`config.mk`:
```
export PLATFORM = asap7
export DESIGN_NAME = bloom_filter_str_window
export DESIGN_NICKNAME = d
export VERILOG_FILES = /design/src/rtl/bloom_filter_str_window.sv
export SDC_FILE = /design/constraint.sdc
export NUM_CORES = 1
export LEC_CHECK = 0
export BUFFER_PORTS_ARGS = -buffer_cell BUFx2_ASAP7_75t_R
export CAP_MARGIN = 20
export CORE_MARGIN = 3
export CORE_UTILIZATION = 40
export CORNER = BC
export CTS_CLUSTER_DIAMETER = 8
export CTS_CLUSTER_SIZE = 16
export DETAILED_ROUTE_END_ITERATION = 8
export GPL_TIMING_DRIVEN = 0
export PLACE_DENSITY = 0.84
export REMOVE_ABC_BUFFERS = 1
export SYNTH_ARGS = -nofsm -noshare
export SYNTH_HDL_FRONTEND = slang
export SYNTH_SLANG_ARGS = --single-unit
```
`constraint.sdc`:
```
# times in ps, capacitances in fF
create_clock -name clk_i -period 243 [get_ports clk_i]
set_input_delay 48.6 -clock clk_i [delete_from_list [all_inputs] [get_ports clk_i]]
set_output_delay 48.6 -clock clk_i [all_outputs]
set_load 2 [all_outputs]
```
`src/rtl/bloom_filter_str_window.sv`:
```
// Bloom filter front stage: builds, for every lane of an 8-byte beat, the
// byte windows that end at that lane for every searched string length,
// using MAX_STR_SIZE-1 bytes of history carried across beats of a packet.
// Produces one registered output beat of windows plus a per-lane,
// per-length validity mask for the hash engines.
module bloom_filter_str_window #(
   parameter int BYTE_W           = 8,
   parameter int AST_SINK_SYMBOLS = 8,
   parameter int MIN_STR_SIZE     = 3,
   parameter int MAX_STR_SIZE     = 5,
   parameter int SIZES_CNT        = MAX_STR_SIZE - MIN_STR_SIZE + 1
) (
   input  logic                                             clk_i,
   input  logic                                             rst_i,
   input  logic                                             en_i,
   input  logic [AST_SINK_SYMBOLS*BYTE_W-1:0]               ast_sink_data_i,
   input  logic                                             ast_sink_valid_i,
   output logic                                             ast_sink_ready_o,
   input  logic                                             ast_sink_startofpacket_i,
   input  logic                                             ast_sink_endofpacket_i,
   input  logic [2:0]                                       ast_sink_empty_i,
   output logic [AST_SINK_SYMBOLS*MAX_STR_SIZE*BYTE_W-1:0]  str_data_o,
   output logic [AST_SINK_SYMBOLS*SIZES_CNT-1:0]            str_mask_o,
   output logic                                             str_sop_o,
   output logic                                             str_eop_o,
   output logic                                             str_valid_o,
   input  logic                                             str_ready_i
);

   localparam int S      = AST_SINK_SYMBOLS;
   localparam int HIST   = MAX_STR_SIZE - 1;
   localparam int EXT    = HIST + S;
   localparam int HC_W   = $clog2(MAX_STR_SIZE);
   localparam int LANE_W = MAX_STR_SIZE * BYTE_W;

   // Sink beat with the bytes reordered so that index 0 is the first
   // stream byte (the sink puts symbol 0 at the MSBs).
   typedef struct packed {
      logic [S-1:0][BYTE_W-1:0] bytes;
      logic                     sop;
      logic                     eop;
      logic [2:0]               empty;
   } sink_beat_t;

   sink_beat_t                  beat;
   logic                        accept;
   logic [HIST-1:0][BYTE_W-1:0] hist;     // index HIST-1 is the newest byte
   logic [HC_W-1:0]             hcnt;
   logic [HC_W-1:0]             hcnt_eff;
   logic [HC_W-1:0]             hcnt_nxt;
   logic [EXT-1:0][BYTE_W-1:0]  ext;      // history followed by the beat, oldest first

   // Saturating history count after absorbing one full beat.
   function automatic logic [HC_W-1:0] sat_hcnt(input logic [HC_W-1:0] h);
      int sum;
      sum = int'(h) + S;
      return (sum >= HIST) ? HC_W'(HIST) : HC_W'(sum);
   endfunction

   // Unpack the sink bus into stream-ordered bytes.
   always_comb begin
      beat.sop   = ast_sink_startofpacket_i;
      beat.eop   = ast_sink_endofpacket_i;
      beat.empty = ast_sink_empty_i;
      for (int k = 0; k < S; k++)
         beat.bytes[k] = ast_sink_data_i[(S-1-k)*BYTE_W +: BYTE_W];
   end

   // Sink is always drained while disabled so upstream never stalls;
   // those beats are simply dropped.
   assign ast_sink_ready_o = !en_i || !str_valid_o || str_ready_i;
   assign accept           = en_i && ast_sink_valid_i && ast_sink_ready_o;

   // A sop beat ignores whatever history is left from an earlier packet.
   // The stale bytes still feed the window, they are just masked off.
   assign hcnt_eff = beat.sop ? '0 : hcnt;
   assign hcnt_nxt = sat_hcnt(hcnt_eff);
   assign ext      = {beat.bytes, hist};

   // History, count and output-beat control.
   always_ff @(posedge clk_i or posedge rst_i) begin
      if (rst_i) begin
         hist        <= '0;
         hcnt        <= '0;
         str_valid_o <= 1'b0;
         str_sop_o   <= 1'b0;
         str_eop_o   <= 1'b0;
      end else if (!en_i) begin
         hcnt        <= '0;
         str_valid_o <= 1'b0;
      end else if (accept) begin
         str_valid_o <= 1'b1;
         str_sop_o   <= beat.sop;
         str_eop_o   <= beat.eop;
         hist        <= ext[EXT-1:S];
         hcnt        <= beat.eop ? '0 : hcnt_nxt;
      end else if (str_ready_i) begin
         str_valid_o <= 1'b0;
      end
   end

   for (genvar k = 0; k < S; k++) begin : g_lane
      logic [MAX_STR_SIZE-1:0][BYTE_W-1:0] win;
      logic [MAX_STR_SIZE-1:0][BYTE_W-1:0] win_q;
      logic [SIZES_CNT-1:0]                msk;
      logic [SIZES_CNT-1:0]                msk_q;
      logic                                lane_ok;

      // Lanes past the last used symbol of an eop beat carry no data.
      assign lane_ok = !beat.eop || (k < S - int'(beat.empty));

      // Window byte j is the stream byte j positions before this lane.
      always_comb begin
         for (int j = 0; j < MAX_STR_SIZE; j++)
            win[j] = ext[HIST + k - j];
      end

      // A length-L window is complete once L bytes of this packet end here.
      always_comb begin
         for (int l = 0; l < SIZES_CNT; l++)
            msk[l] = lane_ok && (int'(hcnt_eff) + k + 1 >= l + MIN_STR_SIZE);
      end

      // Output register for this lane, loaded on every accepted beat.
      always_ff @(posedge clk_i or posedge rst_i) begin
         if (rst_i) begin
            win_q <= '0;
            msk_q <= '0;
         end else if (accept) begin
            win_q <= win;
            msk_q <= msk;
         end
      end

      assign str_data_o[k*LANE_W +: LANE_W]       = win_q;
      assign str_mask_o[k*SIZES_CNT +: SIZES_CNT] = msk_q;
   end

endmodule

```
Word-level counts from Yosys, hierarchy flattened --
Index checks and enable logic that the tools add are counted.
Storage, ports and cells: flip-flop bits (word level) 158, bits in latches 0, memory bits (writable) 0, ROM bits 0, input port bits 74, output and inout bits 348, logic and storage cells 127, memories 0
Cells by class: add/subtract/negate cells 16, $mul 0, div/mod/pow operators 0, $lt $le $gt $ge 33, equal/unequal tests 2, shifts and indexed selects 0, muxes and demuxes 8, bitwise operators 0, reductions and logical operators 40
Operators with widths (count):
- $ge A32 B4 Y1 const B | 9
- $ge A32 B3 Y1 const B | 8
- $ge A5 B3 Y1 const B | 8
- $add A4 B1 Y5 const B | 7
- $logic_and A1 B1 Y1 | 26
- $lt A4 B5 Y1 const A | 4
- $add A3 B3 Y4 const B | 4
- $mux W3 | 5
- $logic_or A1 B1 Y1 | 10
- $lt A3 B5 Y1 const A | 2
- $add A3 B2 Y4 const B | 2
- $add A3 B4 Y5 const B | 1
- $lt A1 B5 Y1 const A | 1
- $lt A2 B5 Y1 const A | 1
- $sub A4 B3 Y5 const A | 1
- $add A3 B1 Y4 const B | 1
- $logic_not A1 Y1 | 3
- $mux W1 | 3
- $ne A3 B1 Y1 const B | 1
- $ne A2 B1 Y1 const B | 1
- $reduce_and A2 Y1 | 1

Logic depth before layout (Yosys ltp) --
Gate-level depths: netlist (run 1).
depth after elaboration 7, gate-level depth with buffers 6, depth with buffers taken out 3

Worst setup path after synthesis (run 1) --
OpenSTA, ideal clock, no wires.
path type input -> register, start point input en_i, end point register g_lane[3].win_q, in the netlist str_data_o[153], library setup time 14.7 ps, arrival 144.4 ps, required time 228.3 ps, slack 83.9 ps, stages 6, buffers on the path 3, path through OA211x2 BUFx6f BUFx12f BUFx12f NAND2x1 OA21x2
Between the ends: longest elaborated chain between the ends 4, elaborated cells between the ends (all ways) 5, those cells by class reduce/logical (5)
RTL lines:
- from (decl) | RTL line 15 | input logic en_i,
- $logic_not A1 Y1
- $logic_or A1 B1 Y1 (2 in a row) | RTL line 71 | assign ast_sink_ready_o = !en_i || !str_valid_o || str_ready_i;
- $logic_and A1 B1 Y1 (*) | RTL line 72 | assign accept = en_i && ast_sink_valid_i && ast_sink_ready_o;
- to (signal assigned) | RTL line 130 | win_q <= win;
- to (decl) | RTL line 104 | logic [MAX_STR_SIZE-1:0][BYTE_W-1:0] win_q;
Mark *: on every way between the ends. The rest lies on a longest branch, timed or not. A chain may end at the register's enable or synchronous reset.

Worst setup path in the final report (run 1) --
start point register str_valid_o, end point register g_lane[6].win_q, in the netlist str_data_o[246]
Between the ends: longest elaborated chain between the ends 4
RTL lines:
- from (decl) | RTL line 26 | output logic str_valid_o,
- from (signal assigned) | RTL line 85 | str_valid_o <= 1'b0;
- from (signal assigned) | RTL line 90 | str_valid_o <= 1'b0;
- from (signal assigned) | RTL line 92 | str_valid_o <= 1'b1;
- $logic_not A1 Y1 | RTL line 71
- $logic_or A1 B1 Y1 (2 in a row) | RTL line 71
- $logic_and A1 B1 Y1 | RTL line 72
- to (signal assigned) | RTL line 130
- to (decl) | RTL line 104
Every way passes these cells.

==> results of run 1 <==
==> power by group through the flow <==
stage	sequential, mW	combinational, mW	clock (mW)
5_1_grt	0.810	1.16	0.428
2_1_floorplan	0.824	0.582	0
3_3_place_gp	0.830	1.10	0
6_report	0.804	1.10	0.404
3_5_place_dp	0.823	1.12	0
4_1_cts	0.804	1.12	0.412
==> layout make-up <==
cell class	count	area (sq um)	share of cell area [%]
Clock buffer	12	1.46	1.31
Clock inverter	4	0.627	0.564
Inverter	112	4.91	4.42
Multi-Input combinational cell	229	22.0	19.8
Sequential cell	110	41.7	37.5
Tap cell	108	3.15	2.83
Tie cell	110	4.81	4.33
Timing Repair Buffer	427	32.6	29.3
==> worst min path at each step <==
stage | startpoint | endpoint | slack [ps] | depth (start not counted)
3_5_place_dp | g_lane[0].msk_q[1] | g_lane[0].msk_q[1] | 38 | 1
6_report | ast_sink_data_i[63] | str_data_o[151] | 8 | 2
5_1_grt | ast_sink_data_i[9] | str_data_o[241] | 4 | 2
4_1_cts | ast_sink_endofpacket_i | hcnt[2] | 5 | 2
3_3_place_gp | g_lane[0].msk_q[1] | g_lane[0].msk_q[1] | 38 | 1
2_1_floorplan | g_lane[0].msk_q[1] | g_lane[0].msk_q[1] | 37 | 1
==> synthesized netlist by cell type (all sizes together) <==
| master | number |
|---|---|
| OR2 | 67 |
| OR3 | 3 |
| NOR2 | 1 |
| AO21 | 1 |
| AOI21 | 4 |
| DFFASRHQN | 110 |
| INV | 112 |
| OAI22 | 1 |
| NAND2 | 35 |
| TIEHI | 1 |
| OAI21 | 4 |
| AND2 | 1 |
| OA21 | 103 |
| OR4 | 1 |
| AND3 | 4 |
| BUF | 263 |
| OA211 | 3 |
==> kinds of logic (layout without fill, tap and decap cells) <==
family	after synthesis	count (layout)	share of synthesized area, %
buf+inv	375	555	28.1
simple gates	112	112	11.1
flops	110	110	47.1
other cells	1	110	0.0495
compound gates	116	117	13.6
==> metrics by stage <==
stage | cells | instance area, sq um
finish | 1112 | 111
global route | 1112 | 111
CTS | 1111 | 111
detailed placement | 1095 | 109
global placement | 1089 | 107
floorplan | 560 | 73.2
==> state kept, by name (all words and copies together) (netlist names) <==
signal        flops
str_eop_o         1
str_sop_o         1
hcnt              1
ext              16
g_lane.msk_q     10
str_data_o       80
str_valid_o       1
==> what timing repair did <==
action,CTS,global route
gates resized for setup,0,0
setup endpoints to repair,0,19
endpoints found under the hold margin,0,0
==> metal layers <==
layer / share of wire, % / global-route usage (%) / vias up
M1: - / - / 2361
M2: 27 / 12.0 / 3439
M3: 39 / 13.3 / 567
M4: 22 / 9.00 / 216
M5: 11 / 4.92 / 0
M6: 0 / 0 / 0
M7: 0 / 0 / -
==> critical path, delay by kind of cell, from the launching register on <==
family / cells / cell delay [ps]
AOI/OAI and AO/OA: 1 / 29
buffers and inverters: 1 / 34
DFF: 1 / 54
and+or+nand+nor: 2 / 79
==> flow_summary_export.csv, run 1 <==
group,metric,value,unit
outcome,outcome,"complete, no violations",
sta,setup_slack,19.3,ps
logic_synthesis,syn-cell-area,88.4,sq um
detailed_routing,vias,6583,
global_route,grt_pass1_vias,6216,
floorplanning,die_h,20.9,um
detailed_routing,wl_per_cell,2.69,um
sta,post-route-min-period,224,ps
floorplanning,dieArea,436,sq um
sta,tightest_slew,110,ps
detailed_routing,drt_wl_total,2990,um
sta,finalSetupTns,0,ps
pwr,powerDensity,20700,mW/mm^2
pwr,combPwrFrac,47.6,%
logic_synthesis,synth_cell_types,20,
critical_path,critPathLaunchType,"flop",
critical_path,endpoint_kind,"flop",
floorplanning,start_util,41.0,%
clock_tree,cts_tree,"done",
critical_path,crit_path_end,"str_data_o[246]",
detailed_routing,drc,0,
layout,area_growth,25.8,%
sta,maxSlewHeadroom,65.6,%
global_route,gr-usage-all-layers,7.80,%
pwr,peakVddDrop,4730,uV
flow_run,max_cap_violations,0,
pwr,total_power,2.30,mW
sta,setup_viol,0,
logic_synthesis,synthTopCellsByArea,"DFFASRHQNx1 47%, BUFx2 21%, OA21x2 12%",
worst_hold_path,min_path_type,"input pin to flop",
pwr,p_sw,0.875,mW
critical_path,reg2reg_from,"str_valid_o",
logic_synthesis,yosysSeqAreaShare,47.1,%
detailed_routing,via_per_inst,5.92,
pwr,leakage,59.7,nW
layout,drive_above_1_share,61.8,%
layout,finalCoreUtilization,51.6,%
floorplanning,io_pins,422,
global_route,grt_max_degree,45,
critical_path,startpoint,"str_valid_o",
sta,hold_viol,0,
layout,num_antenna_cells,0,
clock_tree,cts_sinks,110,
placement,dp_hpwl,2560,um
placement,pre_cts_ws,-9.79,ps
sta,hold_ws,7.99,ps
detailed_routing,wl_m4,672,um
pwr,switching_share,38.0,%
logic_synthesis,synth_seq_cells,110,
logic_synthesis,synth_top_area_share,47.1,%
detailed_routing,dr.first_iter.drc_count,139,
layout,final_common_cell,"BUFx2",
critical_path,crit_arrival,269,ps
critical_path,critical_path_class,"flop to flop",
clock_tree,clockBufferDepth,2,
critical_path,regToRegEndpoint,"str_data_o[246]",
global_route,grt_pass1_wl,4130,um
pwr,internal_power,1.43,mW
detailed_routing,wl_m2,798,um
layout,fillers,1070,
pwr,seq_power_share,34.9,%
clock_tree,htree_levels,3,
placement,portBuffers,421,
detailed_routing,drtAntennaViolNets,0,
global_route,grt_overflow_total,0,
sta,skew,5.55,ps
sta,fin_crit_sh,92.1,%
sta,rsz0062_at_grt,"no",
layout,layout.nets,1073,
critical_path,worstPathMaxFanout,41,
sta,slew_viol_final,0,
floorplanning,fp.dieW,20.9,um
floorplanning,core,216,sq um
clock_tree,root_buffer,"BUFx4",
clock_tree,cts_setup_buffers,0,
critical_path,required,288,ps
clock_tree,clock_latency,52,ps
detailed_routing,m3_length,1180,um
critical_path,slowest_delay,58,ps
clock_tree,cts_buffers,9,
sta,max_freq,4470,MHz
logic_synthesis,yosys.area.top_type,"DFFASRHQNx1",
critical_path,r2r_slack,19,ps
logic_synthesis,postSynthCellCount,714,
critical_path,r2r_cells,4,
placement,gp_congestion,0.533,
logic_synthesis,yosys_warnings,1,
floorplanning,fp-row-count,54,
detailed_routing,first_pass_iters,4,
critical_path,cpMaxStageDelayCell,"OR3x2",
logic_synthesis,avgSynthCellArea,0.124,sq um
clock_tree,cts_hold_buf,0,
pwr,pwr-share-clk,17.5,%
clock_tree,cts.reportedPaths.clkPinSlew,26,ps
critical_path,crit_chain,"NOR2x1 -> OR3x2 -> BUFx16f -> OA21x2",
layout,final_cell_mix,"422 x BUFx2, 111 x INVx1, 110 x DFFASRHQNx1, 110 x TIEHIx1, 103 x OA21x2",
(Power assumes the default switching activity.)
==> run 2: changes to the inputs <==
--- a/config.mk
+++ b/config.mk
@@ -5,6 +5,7 @@
 export SDC_FILE = /design/constraint.sdc
 export NUM_CORES = 1
 export LEC_CHECK = 0
+export ABC_AREA = 1
 export BUFFER_PORTS_ARGS = -buffer_cell BUFx2_ASAP7_75t_R
 export CAP_MARGIN = 20
 export CORE_MARGIN = 3
@@ -14,7 +15,7 @@
 export CTS_CLUSTER_SIZE = 16
 export DETAILED_ROUTE_END_ITERATION = 8
 export GPL_TIMING_DRIVEN = 0
-export PLACE_DENSITY = 0.84
+export PLACE_DENSITY = 0.82
 export REMOVE_ABC_BUFFERS = 1
 export SYNTH_ARGS = -nofsm -noshare
 export SYNTH_HDL_FRONTEND = slang
==> run 2 against run 1 <==
  * Sequential share of layout area decreased by 4.4 points
  * Flip-flop and latch count is the same
  * Synthesized cell count is 18% higher
  * Synthesized area is 14% higher
  * First-iteration DRC count down 2.2%
  * Hold slack got worse by 2.2 ps
  * Cell count grew 13%
  * Die area increased by 9.7%
  * Design area increased by 13%
  * Critical path depth rose by 5
  * Critical path type unchanged
==> flow_summary_export.csv, run 2 <==
group,metric,value,unit
layout,area_growth,25.2,%
flow_run,max_cap_violations,0,
critical_path,cp.depth,9,
detailed_routing,wl_m4,628,um
placement,dp_hpwl,2690,um
clock_tree,root_buffer,"BUFx4",
global_route,gr-usage-all-layers,7.45,%
pwr,powerDensity,17200,mW/mm^2
global_route,grt_max_degree,55,
floorplanning,die_h,21.9,um
pwr,leakage,66.1,nW
sta,hold_viol,0,
logic_synthesis,synth_top_area_share,41.4,%
clock_tree,cts_sinks,110,
critical_path,slowest_delay,50,ps
global_route,grt_pass1_wl,4390,um
floorplanning,fp-row-count,57,
logic_synthesis,async_flop_share,100,%
logic_synthesis,netlist_top_cells_count,"288 x NAND2x1, 239 x BUFx2, 118 x INVx1",
sta,setup_slack,4.46,ps
worst_hold_path,worstHoldStart,"ast_sink_data_i[21]",
detailed_routing,drc,0,
placement,gp_congestion,0.525,
clock_tree,htree_levels,3,
global_route,grt_overflow_total,0,
detailed_routing,wl_per_cell,2.44,um
critical_path,critical_path_class,"flop to flop",
sta,finalSetupTns,0,ps
detailed_routing,first_pass_iters,4,
sta,max_freq,4190,MHz
detailed_routing,via_per_inst,5.54,
sta,post-route-min-period,239,ps
critical_path,path_delay_family,"buffers and inverters",
logic_synthesis,synth_seq_cells,110,
detailed_routing,drt_wl_total,3080,um
floorplanning,dieArea,478,sq um
sta,setup_viol,0,
clock_tree,clockBufferDepth,2,
clock_tree,cts.reportedPaths.clkPinSlew,27,ps
layout,largest_reg_flops,80,
clock_tree,post_cts_resized,0,
layout,finalCoreUtilization,51.7,%
logic_synthesis,synth_ff_type,"DFFASRHQNx1",
detailed_routing,vias,6988,
critical_path,crit_path_frequent_cell,"NAND2x1",
layout,final_cells,1262,
layout,fillers,1184,
logic_synthesis,yosys.area.top_type,"DFFASRHQNx1",
floorplanning,start_util,41.3,%
pwr,peakVddDrop,4990,uV
logic_synthesis,yosys_warnings,1,
critical_path,worstPathMaxFanout,15,
layout,drive_above_1_share,44.0,%
detailed_routing,m3_length,1230,um
critical_path,crit_chain,"INVx2 -> NAND2x1 -> OAI21x1 -> BUFx12f -> BUFx10 -> BUFx12f -> BUFx12 -> NAND2x1 -> NAND2x1",
logic_synthesis,postSynthCellCount,841,
layout,layout.nets,1217,
global_route,grt_pass1_vias,6684,
sta,rsz0062_at_grt,"no",
critical_path,crit_arrival,275,ps
logic_synthesis,yosysSeqAreaShare,41.4,%
layout,final_cell_mix,"423 x BUFx2, 288 x NAND2x1, 117 x INVx1",
critical_path,startpoint,"str_valid_o",
logic_synthesis,yosysMostFrequentCell,"NAND2x1",
logic_synthesis,avgSynthCellArea,0.120,sq um
critical_path,critPathLaunchType,"flop",
sta,fin_crit_sh,98.2,%
outcome,outcome,"complete, no violations",
clock_tree,clock_latency,52,ps
critical_path,cp_num_buf_inv,5,
worst_hold_path,min_path_type,"input pin to flop",
placement,numPlacedInstances,1242,
detailed_routing,dr.first_iter.drc_count,136,
logic_synthesis,synthTopCellsByArea,"DFFASRHQNx1 41%, NAND2x1 25%, BUFx2 17%",
worst_hold_path,hold_depth,3,
floorplanning,io_pins,422,
sta,maxSlewHeadroom,65.7,%
critical_path,reg2reg_from,"str_valid_o",
detailed_routing,wl_m2,932,um
critical_path,r2r_cells,9,
sta,slew_viol_final,0,
placement,pre_cts_ws,-22.3,ps
floorplanning,fp.dieW,21.9,um
pwr,total_power,2.17,mW
placement,portBuffers,421,
critical_path,endpoint_kind,"flop",
sta,skew,5.41,ps
logic_synthesis,synth_cell_types,17,
layout,num_antenna_cells,0,
clock_tree,cts_tree,"done",
floorplanning,core,244,sq um
clock_tree,cts_buffers,9,
sta,tightest_slew,110,ps
detailed_routing,drtAntennaViolNets,0,
layout,final_common_cell,"BUFx2",
critical_path,cpMaxStageDelayCell,"DFFASRHQNx1",
logic_synthesis,syn-cell-area,101,sq um
critical_path,required,279,ps
-- run 2: changes by cell type after synthesis, moves of 3 or more --
cell     delta
BUFx2      -14
OR3x1       -3
OA211x2     -3
AND3x1      -4
INVx1       +6
NAND2x1   +253
NOR2x1      +5
BUFx3      +12
OA21x2    -103
NAND2x2    +40
OR2x2      -67
-- run 2: power breakdown --
group          switching [mW]  internal, mW
Sequential             0.0308         0.670
Clock                   0.242         0.147
Combinational           0.648         0.434
Total                   0.921          1.25
-- run 2: path summary, 6_finish.rpt --
path / endpoint / slack [ps]
min: ext[13] / 6
min in group asynchronous: str_data_o[36] / 10
min reg2reg: g_lane[1].msk_q[1] / 50
max: str_data_o[262] / 4
max in group asynchronous: str_data_o[287] / 169
max reg2reg: str_data_o[262] / 4
-- run 2: repair_timing --
action | 4_1_cts | 5_1_grt
pin swaps | 1 | 0
hold endpoints to repair | 5 | 0
setup endpoints to repair | 29 | 9
setup buffers | 2 | 1
hold buffers | 1 | 0
-- run 2: area by class of cell --
type	instances	area (sq um)	area share, %
Clock buffer	12	1.34	1.06
Timing Repair Buffer	445	35.5	28.2
Inverter	121	5.38	4.27
Tie cell	110	4.81	3.82
Multi-Input combinational cell	346	33.0	26.2
Sequential cell	110	41.7	33.1
Tap cell	114	3.32	2.64
Clock inverter	4	0.860	0.683
-- run 2: routing by layer --
metal	GRT usage (%)	part of all wire, %
M7	0	0
M5	3.85	9.2
M2	13.0	30
M4	7.54	20
M3	12.9	40
M6	0	0
-- run 2: logic make-up (layout without fill, tap and decap cells) --
group                  Yosys count  in the layout  synth area share, %
buffers and inverters          384            582                 25.7
AND/OR/NAND/NOR                336            336                 31.7
flip-flops                     110            110                 41.4
AO/OA/AOI/OAI                   10             10                 1.13
other                            1            110               0.0435
-- run 2: through the flow --
stage / hold slack, ps / instance area (sq um)
after floorplan: 49.6 / 84.9
after global placement: 48.2 / 119
after detailed placement: 49.2 / 123
after CTS: 4.30 / 126
after global routing: 2.06 / 126
final: 5.80 / 126
-- run 2: worst reg2reg max path, stage delays in order, from the launching register on --
cell	delay, ps
DFFASRHQNx1	50
INVx2	14
NAND2x1	10
OAI21x1	24
BUFx12f	22
BUFx10	26
BUFx12f	24
BUFx12	28
NAND2x1	14
NAND2x1	10
